==> src/rtl/mem_spi_bridge.sv <==
// SPI-slave (mode 0) front-end for a small DFF RAM.
// Two-byte frames: command (rd/wr + address), then data.
`timescale 1ns/1ps
module mem_spi_bridge #(
    parameter int ADDR_W      = 4,
    parameter int DATA_W      = 8,
    parameter int SYNC_STAGES = 2
) (
    input  logic              clk,
    input  logic              rst,
    input  logic              spi_sclk,
    input  logic              spi_cs_n,
    input  logic              spi_mosi,
    output logic              spi_miso,
    output logic [ADDR_W-1:0] mem_addr,
    output logic              mem_ce_n,
    output logic              mem_lr_n,
    output logic [DATA_W-1:0] mem_wdata,
    input  logic [DATA_W-1:0] mem_rdata,
    output logic              busy,
    output logic              frame_err
);
    localparam int CNT_W = $clog2(2 * DATA_W);

    typedef enum logic [2:0] {
        S_IDLE,
        S_CMD,
        S_RD_REQ,
        S_RD_CAP,
        S_DATA,
        S_WR,
        S_DONE
    } state_t;

    logic [SYNC_STAGES-1:0] r_sclk_s;
    logic [SYNC_STAGES-1:0] r_cs_s;
    logic [SYNC_STAGES-1:0] r_mosi_s;
    logic [SYNC_STAGES:0]   r_vld;
    logic                   r_sclk_d;
    logic                   r_cs_d;
    logic                   r_armed;

    state_t                 r_state;
    logic [CNT_W-1:0]       r_cnt;
    logic [DATA_W-1:0]      r_shift;
    logic [DATA_W-1:0]      r_miso_sr;
    logic                   r_rd;

    logic                   w_sclk;
    logic                   w_cs;
    logic                   w_mosi;
    logic                   w_sclk_rise;
    logic                   w_sclk_fall;
    logic                   w_cs_rise;
    logic                   w_cs_fall;
    logic                   w_armed;
    logic                   w_in_frame;
    logic [DATA_W-1:0]      w_byte;

    assign w_sclk      = r_sclk_s[SYNC_STAGES-1];
    assign w_cs        = r_cs_s[SYNC_STAGES-1];
    assign w_mosi      = r_mosi_s[SYNC_STAGES-1];
    assign w_sclk_rise = w_sclk & ~r_sclk_d;
    assign w_sclk_fall = ~w_sclk & r_sclk_d;
    assign w_cs_rise   = w_cs & ~r_cs_d;
    assign w_cs_fall   = ~w_cs & r_cs_d;
    assign w_byte      = {r_shift[DATA_W-2:0], w_mosi};
    assign busy        = ~w_cs;

    // After reset, only a cs_n high that really came from the pin
    // (not the reset value of the synchronizer) arms frame start.
    assign w_armed = r_armed | (r_vld[SYNC_STAGES] & r_cs_d);

    assign w_in_frame = (r_state == S_CMD)    ||
                        (r_state == S_RD_REQ) ||
                        (r_state == S_RD_CAP) ||
                        (r_state == S_DATA);

    always_ff @(posedge clk or posedge rst) begin
        if (rst) begin
            r_sclk_s <= '0;
            r_cs_s   <= '1;
            r_mosi_s <= '0;
            r_vld    <= '0;
            r_sclk_d <= 1'b0;
            r_cs_d   <= 1'b1;
            r_armed  <= 1'b0;
        end else begin
            r_sclk_s <= {r_sclk_s[SYNC_STAGES-2:0], spi_sclk};
            r_cs_s   <= {r_cs_s[SYNC_STAGES-2:0], spi_cs_n};
            r_mosi_s <= {r_mosi_s[SYNC_STAGES-2:0], spi_mosi};
            r_vld    <= {r_vld[SYNC_STAGES-1:0], 1'b1};
            r_sclk_d <= w_sclk;
            r_cs_d   <= w_cs;
            r_armed  <= w_armed;
        end
    end

    always_ff @(posedge clk or posedge rst) begin
        if (rst) begin
            r_state   <= S_IDLE;
            r_cnt     <= '0;
            r_shift   <= '0;
            r_miso_sr <= '0;
            r_rd      <= 1'b0;
            spi_miso  <= 1'b0;
            mem_addr  <= '0;
            mem_wdata <= '0;
            mem_ce_n  <= 1'b1;
            mem_lr_n  <= 1'b1;
            frame_err <= 1'b0;
        end else begin
            mem_ce_n  <= 1'b1;
            mem_lr_n  <= 1'b1;
            frame_err <= 1'b0;
            if (w_in_frame && w_cs_rise) begin
                r_state   <= S_IDLE;
                spi_miso  <= 1'b0;
                frame_err <= 1'b1;
            end else begin
                case (r_state)
                    S_IDLE: begin
                        spi_miso <= 1'b0;
                        if (w_cs_fall && w_armed) begin
                            r_state <= S_CMD;
                            r_cnt   <= '0;
                        end
                    end
                    S_CMD: begin
                        if (w_sclk_rise) begin
                            r_shift <= w_byte;
                            r_cnt   <= r_cnt + 1'b1;
                            if (r_cnt == CNT_W'(DATA_W - 1)) begin
                                mem_addr <= w_byte[ADDR_W-1:0];
                                r_rd     <= w_byte[DATA_W-1];
                                if (w_byte[DATA_W-1]) begin
                                    mem_ce_n <= 1'b0;
                                    r_state  <= S_RD_REQ;
                                end else begin
                                    r_state  <= S_DATA;
                                end
                            end
                        end
                    end
                    S_RD_REQ: r_state <= S_RD_CAP;
                    S_RD_CAP: begin
                        r_miso_sr <= mem_rdata;
                        r_state   <= S_DATA;
                    end
                    S_DATA: begin
                        if (w_sclk_fall && r_rd) begin
                            spi_miso  <= r_miso_sr[DATA_W-1];
                            r_miso_sr <= {r_miso_sr[DATA_W-2:0], 1'b0};
                        end
                        if (w_sclk_rise) begin
                            r_shift <= w_byte;
                            r_cnt   <= r_cnt + 1'b1;
                            if (r_cnt == CNT_W'(2 * DATA_W - 1)) begin
                                spi_miso <= 1'b0;
                                if (r_rd) begin
                                    r_state   <= S_DONE;
                                end else begin
                                    mem_wdata <= w_byte;
                                    mem_lr_n  <= 1'b0;
                                    r_state   <= S_WR;
                                end
                            end
                        end
                    end
                    S_WR: r_state <= S_DONE;
                    S_DONE: begin
                        spi_miso <= 1'b0;
                        if (w_cs) r_state <= S_IDLE;
                    end
                    default: r_state <= S_IDLE;
                endcase
            end
        end
    end
endmodule

==> config.mk <==
export PLATFORM = ihp-sg13g2
export DESIGN_NAME = mem_spi_bridge
export DESIGN_NICKNAME = d
export VERILOG_FILES = /design/src/rtl/mem_spi_bridge.sv
export SDC_FILE = /design/constraint.sdc
export NUM_CORES = 1
export LEC_CHECK = 0
export ABC_AREA = 1
export BUFFER_PORTS_ARGS = -buffer_cell sg13g2_buf_2
export CAP_MARGIN = 20
export CORE_UTILIZATION = 29
export DETAILED_ROUTE_END_ITERATION = 6
export PLACE_DENSITY_LB_ADDON = 0.12
export SYNTH_ARGS = -nofsm -noshare
export SYNTH_HDL_FRONTEND = slang
export SYNTH_SLANG_ARGS = --single-unit
==> constraint.sdc <==
create_clock -name clk -period 4.2 [get_ports clk]
set_clock_uncertainty 0.1 [all_clocks]
set_input_delay 0.63 -clock clk [delete_from_list [all_inputs] [get_ports clk]]
set_output_delay 0.63 -clock clk [all_outputs]
set_load 0.02 [all_outputs]
==> ihp-sg13g2_excerpts/config.mk <==
# Some lines of ihp-sg13g2/config.mk
# The design's config.mk overrides what is set with ?=.
export DONT_USE_CELLS += \
sg13g2_lgcp_1 \
sg13g2_sighold \
sg13g2_slgcp_1 \
sg13g2_dfrbp_2
export IO_PLACER_V ?= Metal2
export IO_PLACER_H ?= Metal3
export MIN_ROUTING_LAYER    ?= Metal2
export MAX_ROUTING_LAYER    ?= Metal5
==> ihp-sg13g2_excerpts/tech.lef <==
# Some lines of ihp-sg13g2/lef/sg13g2_tech.lef
LAYER Metal1
  TYPE ROUTING ;
  DIRECTION HORIZONTAL ;
  PITCH 0.42 ;
  WIDTH 0.16 ;
END Metal1
LAYER Metal2
  TYPE ROUTING ;
  DIRECTION VERTICAL ;
  PITCH 0.48 ;
  WIDTH 0.20 ;
END Metal2
LAYER Metal3
  TYPE ROUTING ;
  DIRECTION HORIZONTAL ;
  PITCH 0.42 ;
  WIDTH 0.20 ;
END Metal3
LAYER Metal4
  TYPE ROUTING ;
  DIRECTION VERTICAL ;
  PITCH 0.48 ;
  WIDTH 0.20 ;
END Metal4
LAYER Metal5
  TYPE ROUTING ;
  DIRECTION HORIZONTAL ;
  PITCH 0.42 ;
  WIDTH 0.20 ;
END Metal5
# Some lines of ihp-sg13g2/lef/sg13g2_stdcell.lef
SITE CoreSite
  CLASS CORE ;
  SIZE 0.48 BY 3.78 ;
END CoreSite
==> ihp-sg13g2_excerpts/setRC.tcl <==
# Some lines of ihp-sg13g2/setRC.tcl
# kohm/um and pF/um, for estimates until the routed wires are extracted.
set_layer_rc -layer Metal2 -resistance 2.53519E-03 -capacitance 1.69121E-04
set_layer_rc -layer Metal3 -resistance 1.54329E-03 -capacitance 1.82832E-04
set_layer_rc -layer Metal4 -resistance 6.31424E-04 -capacitance 1.66454E-04
set_layer_rc -layer Metal5 -resistance 6.84051E-04 -capacitance 8.57431E-05
set_wire_rc -signal -resistance 2.07259E-03 -capacitance 1.73072E-04
set_wire_rc -clock -resistance 2.48603E-03 -capacitance 1.44812E-04
==> ihp-sg13g2_excerpts/cells.lib <==
/* An excerpt, not the whole library; the values are those that the flow read. Cells: for some kinds
   of gate, the type with the most instances after synthesis (run 1). Some cells of the worst setup
   path after synthesis (run 1) are included. Delay tables are given for some arcs of that path, cut
   to the rows and columns near its slews and loads. Of an arc's conditions, only those that set its
   delay on the path are kept. Further tables are examples, with their first few index points only.
   Everything else is left out. */
/* ihp-sg13g2/lib/sg13g2_stdcell_typ_1p20V_25C.lib */
library (sg13g2_stdcell_typ_1p20V_25C) {
  delay_model : table_lookup;
  capacitive_load_unit (1,pf);
  leakage_power_unit : "1pW";
  time_unit : "1ns";
  voltage_unit : "1V";
  nom_temperature : 25;
  nom_voltage : 1.2;
  operating_conditions (sg13g2_stdcell_typ_1p20V_25C) {
    process : 1;
    temperature : 25;
    voltage : 1.2;
  }
  lu_table_template (TIMING_DELAY_7x7ds1) {
    variable_1 : input_net_transition;
    variable_2 : total_output_net_capacitance;
  }
  power_lut_template (passive_POWER_7x1ds1) {
    variable_1 : input_transition_time;
  }
  cell (sg13g2_and2_1) {
    area : 9.072;
    pin (X) {
      direction : "output";
      function : "(A*B)";
      max_capacitance : 0.3;
      timing () {
        related_pin : "A";
        timing_sense : positive_unate;
        timing_type : combinational;
        cell_rise (TIMING_DELAY_7x7ds1) {
          index_1 ("0.0186, 0.0966");
          index_2 ("0.001, 0.0234, 0.039");
          values ( \
            "0.0662975, 0.135082, 0.178785", \
            "0.0984872, 0.168245, 0.211872" \
          );
        }
      }
    }
    pin (A) {
      direction : "input";
      capacitance : 0.00254256;
      rise_capacitance : 0.00254437;
      fall_capacitance : 0.00254074;
    }
    pin (B) {
      direction : "input";
      capacitance : 0.00253612;
      rise_capacitance : 0.0025895;
      fall_capacitance : 0.00248274;
    }
  }
  cell (sg13g2_buf_8) {
    area : 23.5872;
    pin (X) {
      direction : "output";
      function : "A";
      max_capacitance : 2.4;
      timing () {
        related_pin : "A";
        timing_sense : positive_unate;
        timing_type : combinational;
        cell_rise (TIMING_DELAY_7x7ds1) {
          index_1 ("0.0186, 0.0966");
          index_2 ("0.001, 0.1872");
          values ( \
            "0.0558704, 0.128711", \
            "0.0936785, 0.167695" \
          );
        }
      }
    }
    pin (A) {
      direction : "input";
      capacitance : 0.00856578;
      rise_capacitance : 0.00870885;
      fall_capacitance : 0.00842272;
    }
  }
  cell (sg13g2_dfrbpq_1) {
    area : 48.9888;
    cell_leakage_power : 510.516;
    pin (Q) {
      direction : "output";
      function : "IQ";
      max_capacitance : 0.3;
    }
    pin (CLK) {
      direction : "input";
      capacitance : 0.00276968;
      rise_capacitance : 0.00296935;
      fall_capacitance : 0.00253673;
      internal_power () {
        rise_power (passive_POWER_7x1ds1) {
          index_1 ("0.0186, 0.0966");
          values ( \
            "0.0110468, 0.0106605" \
          );
        }
      }
    }
    pin (D) {
      direction : "input";
      capacitance : 0.00141962;
      rise_capacitance : 0.00140953;
      fall_capacitance : 0.00142972;
    }
    pin (RESET_B) {
      direction : "input";
      capacitance : 0.00508666;
      rise_capacitance : 0.00509659;
      fall_capacitance : 0.00507838;
    }
    ff (IQ,IQN) {
      clear : "RESET_B'";
      clocked_on : "CLK";
      next_state : "D";
    }
  }
  cell (sg13g2_nand2_1) {
    area : 7.2576;
    cell_leakage_power : 81.2456;
    pin (Y) {
      direction : "output";
      function : "!(A*B)";
      max_capacitance : 0.3;
    }
    pin (A) {
      direction : "input";
      capacitance : 0.00288593;
      rise_capacitance : 0.00292764;
      fall_capacitance : 0.00284422;
    }
    pin (B) {
      direction : "input";
      capacitance : 0.00297812;
      rise_capacitance : 0.00309603;
      fall_capacitance : 0.0028602;
    }
  }
  cell (sg13g2_nand2_2) {
    area : 10.8864;
    pin (Y) {
      direction : "output";
      function : "!(A*B)";
      max_capacitance : 0.6;
      timing () {
        related_pin : "A";
        timing_sense : negative_unate;
        timing_type : combinational;
        cell_fall (TIMING_DELAY_7x7ds1) {
          index_1 ("0.0186, 0.0966, 0.174");
          index_2 ("0.001, 0.0468");
          values ( \
            "0.027759, 0.128487", \
            "0.0486642, 0.169885", \
            "0.0604594, 0.205843" \
          );
        }
      }
    }
    pin (A) {
      direction : "input";
      capacitance : 0.00559162;
      rise_capacitance : 0.00568422;
      fall_capacitance : 0.00549903;
    }
    pin (B) {
      direction : "input";
      capacitance : 0.00571313;
      rise_capacitance : 0.00595231;
      fall_capacitance : 0.00547395;
    }
  }
  cell (sg13g2_nor2_2) {
    area : 10.8864;
    pin (Y) {
      direction : "output";
      function : "!(A+B)";
      max_capacitance : 0.3;
      timing () {
        related_pin : "B";
        timing_sense : negative_unate;
        timing_type : combinational;
        cell_rise (TIMING_DELAY_7x7ds1) {
          index_1 ("0.0186, 0.0966");
          index_2 ("0.001, 0.0234");
          values ( \
            "0.0310609, 0.0993172", \
            "0.0515849, 0.133242" \
          );
        }
      }
    }
    pin (A) {
      direction : "input";
      capacitance : 0.00580332;
      rise_capacitance : 0.0057576;
      fall_capacitance : 0.00584904;
    }
    pin (B) {
      direction : "input";
      capacitance : 0.00560432;
      rise_capacitance : 0.00575112;
      fall_capacitance : 0.00545751;
    }
  }
  cell (sg13g2_o21ai_1) {
    area : 9.072;
    cell_leakage_power : 126.64;
    pin (Y) {
      direction : "output";
      function : "!((A1+A2)*B1)";
      max_capacitance : 0.3;
      timing () {
        related_pin : "B1";
        timing_sense : negative_unate;
        timing_type : combinational;
        when : "(!A1 * A2)";
        cell_rise (TIMING_DELAY_7x7ds1) {
          index_1 ("0.0186, 0.0966");
          index_2 ("0.001, 0.0234");
          values ( \
            "0.0262113, 0.103863", \
            "0.049992, 0.147256" \
          );
        }
      }
    }
    pin (A1) {
      direction : "input";
      capacitance : 0.00337155;
      rise_capacitance : 0.00346418;
      fall_capacitance : 0.00327892;
    }
    pin (A2) {
      direction : "input";
      capacitance : 0.0033406;
      rise_capacitance : 0.00352754;
      fall_capacitance : 0.00315366;
    }
    pin (B1) {
      direction : "input";
      capacitance : 0.00320963;
      rise_capacitance : 0.00329962;
      fall_capacitance : 0.00311964;
    }
  }
}
The excerpt's cells in the synthesized netlist (run 1)
- instances and area (cell ; count ; area (µm²)):
    nand2_1 ; 57 ; 413.7
    dfrbpq_1 ; 51 ; 2498.4
    o21ai_1 ; 39 ; 353.8
    nand2_2 ; 8 ; 87.1
    nor2_2 ; 3 ; 32.7
    buf_8 ; 2 ; 47.2
    and2_1 ; 1 ; 9.1
    types not in the excerpt (16) ; 91 ; 685.8
    total ; 252 ; 4127.8

Cell delays on the worst setup path before layout (run 1)
OpenSTA, ideal clock, no wires.
- kind: register to register
- launch clock arrival: 0.0000 ns
- arc by arc (cell ; timing arc ; edges ; input slew (ns) ; load (pF) ; cell delay (ns) ; output arrival (ns)):
    dfrbpq_1 ; CLK->Q ; rise->fall ; 0.0000 ; 0.0230 ; 0.1991 ; 0.1991
    nor2_2 ; B->Y ; fall->rise ; 0.0775 ; 0.0173 ; 0.1035 ; 0.3026
    nand2_2 ; A->Y ; rise->fall ; 0.0955 ; 0.0360 ; 0.1408 ; 0.4434
    o21ai_1 ; A2->Y ; fall->rise ; 0.1232 ; 0.0025 ; 0.1066 ; 0.5501
    and2_1 ; A->X ; rise->rise ; 0.0779 ; 0.0087 ; 0.1147 ; 0.6648
    buf_8 ; A->X ; rise->rise ; 0.0500 ; 0.0256 ; 0.0808 ; 0.7455
    buf_8 ; A->X ; rise->rise ; 0.0276 ; 0.0418 ; 0.0762 ; 0.8218
    nand2_2 ; A->Y ; rise->fall ; 0.0344 ; 0.0031 ; 0.0368 ; 0.8586
    o21ai_1 ; B1->Y ; fall->rise ; 0.0317 ; 0.0014 ; 0.0317 ; 0.8903
- arrival: 0.8903 ns
- data required time: 3.9736 ns
- path slack: 3.0833 ns

==> results of run 1 <==
[placed cells by master (no fill, tap or decap)]
| cell type | Yosys | final |
|---|---|---|
| sg13g2_nand2_1 | 57 | 57 |
| sg13g2_nor3_2 | 1 | 1 |
| sg13g2_nand2_2 | 8 | 8 |
| sg13g2_nand2b_1 | 3 | 3 |
| sg13g2_inv_1 | 35 | 40 |
| sg13g2_tiehi | 1 | 1 |
| sg13g2_mux2_1 | 1 | 1 |
| sg13g2_nand4_1 | 1 | 1 |
| sg13g2_buf_4 | 1 | 9 |
| sg13g2_nor2b_1 | 1 | 1 |
| sg13g2_nor2_2 | 3 | 3 |
| sg13g2_nor3_1 | 3 | 3 |
| sg13g2_nand3_1 | 12 | 12 |
| sg13g2_a21oi_1 | 7 | 7 |
| sg13g2_buf_2 | 2 | 29 |
| sg13g2_dfrbpq_1 | 51 | 51 |
| sg13g2_and2_1 | 1 | 1 |
| sg13g2_buf_1 | 1 | 15 |
| sg13g2_nor2_1 | 18 | 18 |
| sg13g2_inv_2 | 3 | 3 |
| sg13g2_o21ai_1 | 39 | 39 |
| sg13g2_a21oi_2 | 1 | 1 |
[power by group through the flow]
stage          clock (mW)  combinational [mW]  sequential, mW
6_report            0.190               0.257           0.818
5_1_grt             0.217               0.295           0.825
4_1_cts             0.196               0.260           0.818
3_5_place_dp            0               0.258           0.827
3_3_place_gp            0               0.260           0.828
2_1_floorplan           0               0.199           0.821
[cells by family after synthesis]
kind of cell,Yosys count
other cells,1
buf+inv,44
flops,51
compound gates,47
mux,1
simple gates,108
[flip-flops by register name, indices dropped and copies added, names as in the netlist]
register   count
r_mosi_s       2
r_armed        1
mem_addr       4
r_shift        7
r_cnt          4
r_rd           1
spi_miso       1
mem_wdata      8
r_sclk_d       1
mem_ce_n       1
r_cs_d         1
mem_lr_n       1
r_vld          3
frame_err      1
r_miso_sr      8
r_cs_s         2
r_sclk_s       2
r_state        3
[per-stage QoR]
stage	utilization, %	instance area, µm²
after floorplan	-	4130
after global placement	31.6	4410
after detailed placement	31.6	4410
after CTS	32.8	4570
after global routing	32.8	4570
final	32.8	4570
[path summary, 6_finish.rpt]
kind	cells past startpoint	slack [ns]	startpoint	end
max	5	2.64	rst	mem_lr_n
min	0	0.09	r_cs_s[0]	r_cs_s[1]
max reg2reg	8	2.70	r_state[1]	r_miso_sr[0]
min reg2reg	0	0.09	r_cs_s[0]	r_cs_s[1]
max in group clk	8	2.70	r_state[1]	r_miso_sr[0]
min in group asynchronous	2	0.59	rst	r_vld[0]
[layout make-up]
class,count,area (µm²)
tie cells,1,7.26
clock buffers,9,131
flip-flops and latches,51,2500
clock inverters,5,27.2
fillers,958,9380
multi-input cells,156,1320
inverters,38,212
repair buffers,44,372
[per-layer routing]
metal   up-vias  part of all wire, %  track usage, %
Metal5        -                    0               0
Metal4        0                 0.36               0
Metal3       18                   45            6.79
Metal2      742                   54            9.55
Metal1      934                    -               -
==> results.md, run 1 <==
* Outcome: complete, no violations
* Dominant delay contributor by cell family on the critical path: buffers and inverters
* Hold_ws at 0.0909 ns
* Share of synthesized area spent on multiplexers at less than 1%
* Metal2 wire length at 3590 µm
* MaxCap Viol Count at 0
* Total negative setup slack at 0 ns
* Most area-consuming cells after synthesis: sg13g2_dfrbpq_1 61%, sg13g2_nand2_1 10%, sg13g2_o21ai_1 8.6%
* Post-synthesis sequential area ratio at approximately 61%
* Final worst path period need at 1.56 ns
* Clk network pwr share at 15.0%
* Tapcell Cnt at 0
* Required time reported for the critical path endpoint at about 4.2 ns
* Seq cells post-synth at 51
* Wire length of the first global-routing pass at 10800 µm
* Fin. max-slew vios at 0
* Vias per inst at 5.57
* I/O Pins at 30
* Area share of the largest cell type after synthesis at 60.5%
* Max Freq at around 0.64 GHz
* Final Total Pwr at 1.26 mW
* Post-cts hold buffer count at 0
* Clock-pin slew on the worst setup and hold paths at around 0.050 ns
* Most common cell type on the critical path: sg13g2_buf_1
* Worst slew margin at 90.9%
* Buffer type at the clock tree root: sg13g2_buf_4
* Startpoint-to-endpoint class of the critical path: in -> async
* Chain of cells forming the critical path: buf_2, inv_1, buf_1, buf_1, buf_1
* Least-Margin Pin Slew at between 0.2 and 0.25 ns
* Nature of the critical path endpoint: async pin
* Initial Util at between 20 and 30%
* Net switching power at 0.310 mW
* Die footprint at 0.0238 mm²
* Worst setup margin at 2.64 ns
* Synth-to-Final Area Change at 10.7%
* Syn Nets at 265
* Number of global-route vias before repair at approximately 1800
* Pin count of the biggest net entering global routing at 9
* Count of antenna diodes in the layout at 0
* Combinational Power Share at a little over 20%
* Cell with the most instances after synthesis: sg13g2_nand2_1
* Pins over their fanout limit at 0
* CP Max Fanout at 8
* Xor and xnor area share after synthesis at 0%
* Worst path bufs/invs at 5
* Estimated wirelength of the detail-placed design at slightly below 5000 µm
* Clk buf depth at 2
* Number of buffers inserted during clock tree synthesis at 9
* Initial DRT Pass Iterations at 4
* Library cell occupying the most area in the post-synthesis netlist: sg13g2_dfrbpq_1
* Type of origin of the critical path: primary input
* Floorplan core area at about 0.014 mm²
* Via count of the routed design at 1694
* Post-synthesis cell area at 0.00413 mm²
* Synthesized-area fraction occupied by ao, oa, aoi and oai cells at 10.5%
* Chip height at about 150 µm
* TritonCTS clock tree: done
* Total routing resource utilization after global routing at between 4 and 5%
* Initial antenna violation count at 0
* Rows at 31
* Last weighted congestion value of the routability-driven placer at ~0.48
* Placed Cells at 290
* Worst slack, placed at 2.38 ns
* Gr ovfl total at 0
* Setup Viol. Count Final at 0
* Post_cts resized at 0
* Avg Synthesized Cell Area at 16.4 µm²
* Slowest stage cell, crit path: sg13g2_buf_1
* Arrival @ worst endpoint at 1.51 ns
* Initial DRC count at 78
* Maximum single-stage delay on the critical path at 0.26 ns
* Final routed wire length divided by cell count at ~22 µm
* Int Power at 0.954 mW
* Number of antenna-violating nets in the routed design at 0
* Top cell types by occurrence after synthesis: 57 x sg13g2_nand2_1, 51 x sg13g2_dfrbpq_1, 39 x sg13g2_o21ai_1, 35 x sg13g2_inv_1, 18 x sg13g2_nor2_1
* Fin nets at between 300 and 400
* Sequential fraction of design power at between 60% and 70%
* Number of library cell types mapped by synthesis at 23
* Later-pin clock latency in the skew report at about 0.23 ns
* Share of layout cells above drive strength 1 at between 10% and 20%
* Metal4 WL post-DR at between 20 and 25 µm
* VDD IR max at 2.77 mV
* Most common flop cell mapped by yosys: sg13g2_dfrbpq_1
* Dominant combinational cell family by area after synthesis: simple AND/OR/NAND/NOR gates
* Path type of the worst min-delay path: reg -> reg
* Switching Share at 24.5%
* Residual DRC at 0
* Synth Instances at 252
* Die span in x at 154 µm
* Clock Sink Count at 51
* RSZ-0062 raised after global routing: false
* Final wirelength at around 6600 µm
* Leakage power figure at between 500 and 600 nW
* Yosys warning count at 1
* Number of I/O port buffers at 29
* Post-CTS setup repair buffer count at 0
* CTS H-Tree Depth at 3
* Final clock period utilization by the worst path at a little under two fifths
* Areal power density over the cells at 277 mW/mm²
* Final Non-Filler Cells at 304
* Final hold violation count at 0
* Metal3 Routed Length at ~3000 µm
* Synthesized-area fraction occupied by and/or/nand/nor cells at 21.1%
Note: power is estimated with default switching activity, not from simulation.
==> run 2, diff against run 1 <==
--- a/config.mk
+++ b/config.mk
@@ -5,7 +5,7 @@
 export SDC_FILE = /design/constraint.sdc
 export NUM_CORES = 1
 export LEC_CHECK = 0
-export ABC_AREA = 1
+export ABC_AREA = 0
 export BUFFER_PORTS_ARGS = -buffer_cell sg13g2_buf_2
 export CAP_MARGIN = 20
 export CORE_UTILIZATION = 29
==> constraint.sdc (replaced) <==
create_clock -name clk -period 1.5 [get_ports clk]
set_clock_uncertainty 0.1 [all_clocks]
set_input_delay 0.225 -clock clk [delete_from_list [all_inputs] [get_ports clk]]
set_output_delay 0.225 -clock clk [all_outputs]
set_load 0.02 [all_outputs]
==> run 2 against run 1 <==
Highest routed layer is now Metal5. Via count decreased by 9.5%. Clock power grew to 2.8 times the previous value. Non-clock buffer count grew 6. Combinational power rose to 3.4 times the previous value. Critical path type is now reg -> reg. Die area is 0.71% higher. Setup slack lost 2.5 ns. Critical endpoint is now mem_wdata[5]. Synthesized area rose by 0.92%. Largest cell class unchanged.
==> results.md, run 2 <==
* Worst slack, placed at 0.161 ns (-2.22 ns)
* Type of origin of the critical path: flop
* Clk network pwr share at 14.0% (-1.0 points)
* Nature of the critical path endpoint: flop
* Net switching power at 0.889 mW (+190%)
* Synthesized-area fraction occupied by and/or/nand/nor cells at 16.8% (-4.3 points)
* Clock-pin slew on the worst setup and hold paths at 0.05 ns (about the same)
* Gr ovfl total at 0 (unchanged)
* Fin. max-slew vios at 0 (unchanged)
* Final Non-Filler Cells at 251 (-17%)
* Later-pin clock latency in the skew report at 0.24 ns (about the same)
* Post-CTS setup repair buffer count at 0 (unchanged)
* Initial antenna violation count at 0 (unchanged)
* TritonCTS clock tree: done
* Registers with the most flip-flops: mem_wdata: 8 flops, r_miso_sr: 8 flops, r_shift: 7 flops
* Share of synthesized area spent on multiplexers at 15.2% (+15 points)
* Startpoint-to-endpoint class of the critical path: reg -> reg
* Multi-input combinational cell area at 0.00151 mm² (+14%)
* Library cell occupying the most area in the post-synthesis netlist: sg13g2_dfrbpq_1
* Synth-to-Final Area Change at 13.0%
* Arrival @ worst endpoint at 1.34 ns (-0.17 ns)
* Via count of the routed design at 1533 (-9.5%)
* Slowest stage cell, crit path: sg13g2_dfrbpq_1
* CTS H-Tree Depth at 3 (unchanged)
* Reg-to-reg setup timing slack at 0.18 ns (-2.52 ns)
* Least-Margin Pin Slew at 0.301 ns (+0.0738 ns)
* Dominant combinational cell family by area after synthesis: simple AND/OR/NAND/NOR gates
* Pins over their fanout limit at 0 (unchanged)
* Last weighted congestion value of the routability-driven placer at 0.488 (+1.2%)
* Combinational Power Share at 23.0% (+2.7 points)
* Switching Share at 23.5% (-1.0 points)
* Most area-consuming cells after synthesis: sg13g2_dfrbpq_1 60%, sg13g2_mux2_1 15%, sg13g2_nor2_1 2.3%
* Xor and xnor area share after synthesis at 0.348% (+0.35 points)
* Post-synthesis cell area at 0.00417 mm² (+0.92%)
* Rows at 31 (unchanged)
* Top cell types by occurrence after synthesis: 51 x sg13g2_dfrbpq_1, 35 x sg13g2_mux2_1, 13 x sg13g2_nor2_1, 11 x sg13g2_inv_1, 8 x sg13g2_nand3_1
* Final worst path period need at 1.32 ns
* Chain of cells forming the critical path: nand3_1, nor2_2, nand4_1, buf_1, mux2_1
* Number of antenna-violating nets in the routed design at 0 (unchanged)
* Die footprint at 0.0240 mm² (+0.71%)
* Clk buf depth at 2 (unchanged)
* Area share of the largest cell type after synthesis at 60.0% (-0.55 points)
* Post-synthesis sequential area ratio at 60.0% (-0.55 points)
* Metal3 Routed Length at 3160 µm (+6.3%)
* Buffer type at the clock tree root: sg13g2_buf_4
* Clock Sink Count at 51 (unchanged)
* Count of antenna diodes in the layout at 0 (unchanged)
* Final hold violation count at 0 (unchanged)
* Fin nets at 261 (-17%)
* Int Power at 2.89 mW (+200%)
* Floorplan core area at 0.0140 mm² (+0.40%)
* Tapcell Cnt at 0 (unchanged)
* Avg Synthesized Cell Area at 21.6 µm² (+32%)
* Final routed wire length divided by cell count at 27.5 µm (+27%)
* Share of layout cells above drive strength 1 at 19.1% (+1.4 points)
* Seq cells post-synth at 51 (unchanged)
* CP Max Fanout at 6 (-2)
* Total negative setup slack at 0 ns (unchanged)
* Synthesized-area fraction occupied by ao, oa, aoi and oai cells at 3.87% (-6.6 points)
* Final wirelength at 6910 µm (+4.9%)
* Path type of the worst min-delay path: reg -> reg
* Outcome: complete, no violations
* Worst setup margin at 0.176 ns (-2.46 ns)
* Maximum single-stage delay on the critical path at 0.23 ns (-0.03 ns)
* Sequential cell area at 0.00250 mm² (unchanged)
* Initial DRT Pass Iterations at 4 (unchanged)
* VDD IR max at 6.21 mV (+120%)
* Pin count of the biggest net entering global routing at 9 (unchanged)
* Residual DRC at 0 (unchanged)
* Areal power density over the cells at 803 mW/mm² (+190%)
* DR top layer: Metal5
* Setup Viol. Count Final at 0 (unchanged)
* Metal4 WL post-DR at 84 µm (+250%)
* Number of global-route vias before repair at 1679 (-6.8%)
* Required time reported for the critical path endpoint at 1.52 ns (-2.63 ns)
* Leakage power figure at 601 nW (+1.2%)
* Number of I/O port buffers at 29 (unchanged)
* Most common flop cell mapped by yosys: sg13g2_dfrbpq_1
* Estimated wirelength of the detail-placed design at 5210 µm (+5.3%)
* Placed Cells at 234 (-19%)
* Final clock period utilization by the worst path at 88.3%
* Worst slew margin at 88.0% (-2.9 points)
* Syn Nets at 206 (-22%)
* Number of buffers inserted during clock tree synthesis at 9 (unchanged)
* Number of library cell types mapped by synthesis at 30 (+30%)
* Sequential fraction of design power at 62.9% (-1.8 points)
* Fillers at 919 (-4.1%)
* Wire length of the first global-routing pass at 11000 µm (+1.3%)
* Cell with the most instances after synthesis: sg13g2_dfrbpq_1
* Die span in x at 155 µm (+0.36%)
* Vias per inst at 6.11 (+9.6%)
* Synth Instances at 193 (-23%)
* RSZ-0062 raised after global routing: false
* Initial DRC count at 52 (-33%)
* MaxCap Viol Count at 0 (unchanged)
* Final core utilization at 33.6% (+0.84 points)
* Metal2 wire length at 3630 µm (+1.2%)
* Commonest cells after routing, fill and taps aside: 51 x sg13g2_dfrbpq_1, 35 x sg13g2_mux2_1, 32 x sg13g2_buf_2
* Max Freq at 0.755 GHz
* Yosys warning count at 1 (unchanged)
* Chip height at 155 µm (+0.36%)
* Leading cell type in the layout, fill and taps excluded: sg13g2_dfrbpq_1
* Initial Util at 29.7% (+0.15 points)
* Total routing resource utilization after global routing at 4.21% (+0.20 points)
* I/O Pins at 30 (unchanged)
## run 2: cell count changes in the layout (fill, tap and decap cells not counted), sizes merged, moves of 4 or more
| cell | before | now |
|---|---|---|
| a21oi | 8 | 1 |
| inv | 43 | 16 |
| mux2 | 1 | 35 |
| nand2 | 65 | 8 |
| nand2b | 3 | 7 |
| nand3 | 12 | 8 |
| nand3b | 0 | 6 |
| nand4 | 1 | 6 |
| nor2 | 21 | 14 |
| nor2b | 1 | 8 |
| o21ai | 39 | 7 |
## run 2: path summary, 6_finish.rpt
check / from / to / cells after the start
min in group asynchronous: rst / r_miso_sr[4] / 2
worst min-delay path: r_vld[0] / r_vld[1] / 0
max in group asynchronous: rst / mem_wdata[1] / 4
worst min register to register: r_vld[0] / r_vld[1] / 0
worst max-delay path: r_cnt[0] / mem_wdata[5] / 5
worst max register to register: r_cnt[0] / mem_wdata[5] / 5
## run 2: through the flow
step / instance area, µm² / power, mW / hold WS (ns)
2_1_floorplan: 4170 / 3.06 / 0.0836
3_3_place_gp: 4500 / 3.28 / 0.0836
3_5_place_dp: 4500 / 3.27 / 0.0842
4_1_cts: 4710 / 3.82 / 0.0924
5_1_grt: 4710 / 3.98 / 0.0954
6_report: 4710 / 3.78 / 0.0924
## run 2: metal layers
metal,GRT usage (%),vias to the layer above
Metal3,6.80,15
Metal2,10.4,689
Metal4,0,2
Metal5,0,-
Metal1,-,827
## run 2: critical path: cells and delay by family (launching register included)
family                 cells  cell delay (ns)
DFF                        1             0.23
muxes                      1             0.16
buffers and inverters      1             0.18
and+or+nand+nor            3             0.52
## run 2: cell families (layout without fill, tap and decap cells)
| kind of cell | count (synthesis) | in the layout |
|---|---|---|
| mux | 35 | 35 |
| other cells | 1 | 1 |
| xor+xnor | 1 | 1 |
| buf+inv | 17 | 75 |
| simple gates | 73 | 73 |
| compound gates | 15 | 15 |
| flops | 51 | 51 |
## run 2: power groups by stage
stage / clock network (mW) / registers [mW] / logic, mW
3_3_place_gp: 0 / 2.41 / 0.863
4_1_cts: 0.563 / 2.38 / 0.872
6_report: 0.531 / 2.38 / 0.871
2_1_floorplan: 0 / 2.38 / 0.681
3_5_place_dp: 0 / 2.41 / 0.866
5_1_grt: 0.614 / 2.41 / 0.955
## run 2: what timing repair did
item | 4_1_cts | 5_1_grt
hold endpoints to repair | 3 | 0
hold buffers | 3 | 0
gates resized for setup | 0 | 0
setup endpoints to repair | 0 | 0
## run 2: layout make-up
class	instances	share of cell area, %
Clock inverter	5	0.578
Timing Repair Buffer	50	10.0
Inverter	11	1.27
Multi-Input combinational cell	124	32.1
Tie cell	1	0.154
Clock buffer	9	2.78
Sequential cell	51	53.1
==> run 3, diff against run 2 <==
--- a/config.mk
+++ b/config.mk
@@ -10,7 +10,8 @@
 export CAP_MARGIN = 20
 export CORE_UTILIZATION = 29
 export DETAILED_ROUTE_END_ITERATION = 6
-export PLACE_DENSITY_LB_ADDON = 0.12
+export PLACE_DENSITY = 0.44
 export SYNTH_ARGS = -nofsm -noshare
 export SYNTH_HDL_FRONTEND = slang
 export SYNTH_SLANG_ARGS = --single-unit
+export TNS_END_PERCENT = 5
==> run 3 against run 2 <==
Flip-flop and latch count stayed put. Highest routed layer is now Metal4. Routed wire length down 2.3%. Hold slack worse by 0.0012 ns. Clock-buffer cell count unchanged.
==> results.md, run 3 (synthesis results as in run 2) <==
* Vias per inst at 6.00 (-1.8%)
* Residual DRC at 0 (unchanged)
* Reg-to-reg setup timing slack at 0.12 ns (-0.06 ns)
* Number of antenna-violating nets in the routed design at 0 (unchanged)
* Number of cells on the worst reg-to-reg path at 5 (unchanged)
* Final hold violation count at 0 (unchanged)
* MaxCap Viol Count at 0 (unchanged)
* Initial Util at 29.7% (unchanged)
* Leading cell type in the layout, fill and taps excluded: sg13g2_dfrbpq_1
* Slowest stage cell, crit path: sg13g2_nand3_1
* Total negative setup slack at 0 ns (unchanged)
* Tapcell Cnt at 0 (unchanged)
* Count of antenna diodes in the layout at 0 (unchanged)
* Initial DRC count at 80 (+54%)
* Metal2 wire length at 3730 µm (+2.9%)
* Metal3 Routed Length at 2960 µm (-6.3%)
* Final wirelength at 6750 µm (-2.3%)
* Type of origin of the critical path: flop
* Gr ovfl total at 0 (unchanged)
* Area of all placed cells without fillers at 0.00470 mm² (-0.12%)
* Required time reported for the critical path endpoint at 1.52 ns (about the same)
* Initial DRT Pass Iterations at 4 (unchanged)
* Clock-pin slew on the worst setup and hold paths at 0.05 ns (about the same)
* RSZ-0062 raised after global routing: false
* Final Total Pwr at 3.78 mW (about the same)
* VDD IR max at 6.04 mV (-2.7%)
* Fillers at 893 (-2.8%)
* Worst path bufs/invs at 1 (unchanged)
* Pins over their fanout limit at 0 (unchanged)
* Fin. max-slew vios at 0 (unchanged)
* Sequential cell area at 0.00250 mm² (unchanged)
* Outcome: complete, no violations
* Metal4 WL post-DR at 57 µm (-32%)
* Hold path depth at 0 (unchanged)
* Worst r2r src: r_cnt[0]
* Hold worst-path end: r_cs_s[1]
* Multi-input combinational cell area at 0.00151 mm² (unchanged)
* Total routing resource utilization after global routing at 4.15% (-0.054 points)
* Cell Area, Placed at 0.00449 mm² (-0.12%)
* Chip height at 155 µm (unchanged)
* Leakage power figure at 606 nW (+0.90%)
* Path type of the worst min-delay path: reg -> reg
* Worst slew margin at 89.2% (+1.2 points)
* Max Freq at 0.725 GHz (-4.1%)
* Via count of the routed design at 1505 (-1.8%)
* Startpoint-to-endpoint class of the critical path: reg -> reg
* Maximum single-stage delay on the critical path at 0.24 ns (about the same)
* Clk buf depth at 2 (unchanged)
* Die span in x at 155 µm (unchanged)
* Chain of cells forming the critical path: nand3_1, nor2_2, nand4_1, buf_1, mux2_1
* Start point of the worst min-delay path: r_cs_s[0]
* Least-Margin Pin Slew at 0.272 ns (-0.0291 ns)
* Commonest cells after routing, fill and taps aside: 51 x sg13g2_dfrbpq_1, 35 x sg13g2_mux2_1, 33 x sg13g2_buf_2
* Fin nets at 261 (unchanged)
* Dominant delay contributor by cell family on the critical path: simple AND/OR/NAND/NOR gates
* Number of I/O port buffers at 29 (unchanged)
* Last weighted congestion value of the routability-driven placer at 0.469 (-3.9%)
* Worst path depth at 5 (unchanged)
* Number of global-route vias before repair at 1644 (-2.1%)
* Rows at 31 (unchanged)
* TritonCTS clock tree: done
* Initial antenna violation count at 0 (unchanged)
* CTS H-Tree Depth at 3 (unchanged)
* Registers with the most flip-flops: mem_wdata: 8 flops, r_miso_sr: 8 flops, r_shift: 7 flops
* CP Max Fanout at 8 (+2)
* Clock Sink Count at 51 (unchanged)
* Final routed wire length divided by cell count at 26.9 µm (-2.3%)
* Final clock period utilization by the worst path at 92.0% (+3.7 points)
* Buffer type at the clock tree root: sg13g2_buf_4
* Synth-to-Final Area Change at 12.8%
* Die footprint at 0.0240 mm² (unchanged)
* Areal power density over the cells at 804 mW/mm² (about the same)
* I/O Pins at 30 (unchanged)
* Arrival @ worst endpoint at 1.40 ns (+0.06 ns)
* Setup Viol. Count Final at 0 (unchanged)
* Pin count of the biggest net entering global routing at 9 (unchanged)
* Floorplan core area at 0.0140 mm² (unchanged)
* Wire length of the first global-routing pass at 10900 µm (-0.86%)
* End of the worst register-to-register path: mem_wdata[3]
* Nature of the critical path endpoint: flop
* Later-pin clock latency in the skew report at 0.24 ns (about the same)
* Share of layout cells above drive strength 1 at 19.1% (unchanged)
* Estimated wirelength of the detail-placed design at 5080 µm (-2.5%)
* Final worst path period need at 1.38 ns (+0.0559 ns)
* Number of buffers inserted during clock tree synthesis at 9 (unchanged)
==> run 3: changes by cell type in the layout (fill, tap and decap cells not counted) <==
cell	delta
sg13g2_buf_4	-1
sg13g2_buf_2	+1
==> run 3: cell type report <==
cell class | count | share of cell area (%)
flip-flops and latches | 51 | 53.1
multi-input cells | 124 | 32.1
repair buffers | 50 | 9.92
clock buffers | 9 | 2.78
inverters | 11 | 1.27
clock inverters | 5 | 0.579
tie cells | 1 | 0.154
==> run 3: stage by stage <==
stage                     hold slack, ns  util (%)  setup slack [ns]  cells
after global routing               0.100      33.6           0.00654    251
after detailed placement          0.0842      32.1             0.131    234
after global placement            0.0841      32.1             0.169    234
after floorplan                   0.0836         -            0.0748    193
after CTS                         0.0966      33.6             0.113    251
final                             0.0911      33.6             0.120    251
==> run 3: worst max path at each step <==
stage / start / to / slack (ns)
2_1_floorplan: rst / frame_err / 0.07
3_3_place_gp: r_cnt[0] / mem_wdata[1] / 0.17
3_5_place_dp: r_cnt[0] / mem_wdata[0] / 0.13
4_1_cts: r_cnt[0] / mem_wdata[3] / 0.11
5_1_grt: r_cnt[0] / mem_wdata[3] / 0.007
6_report: r_cnt[0] / mem_wdata[3] / 0.12
==> run 3: timing repair <==
| item | in CTS | in global routing |
|---|---|---|
| hold buffers | 3 | 0 |
| gates resized for setup | 0 | 0 |
| setup endpoints to repair | 0 | 0 |
| hold endpoints to repair | 3 | 0 |
| setup buffers | 0 | 0 |
==> run 3: report_power, final <==
part	switching, mW	total, mW	internal (mW)
Sequential	0.162	2.38	2.22
Combinational	0.425	0.870	0.446
Clock	0.296	0.528	0.231
Total	0.883	3.78	2.90
==> run 3: metal layers <==
layer | vias to the layer above | track usage [%] | part of all wire, %
Metal1 | 827 | - | -
Metal2 | 666 | 10.7 | 55
Metal3 | 12 | 6.39 | 44
Metal4 | 0 | 0 | 0.84
Metal5 | - | 0 | 0
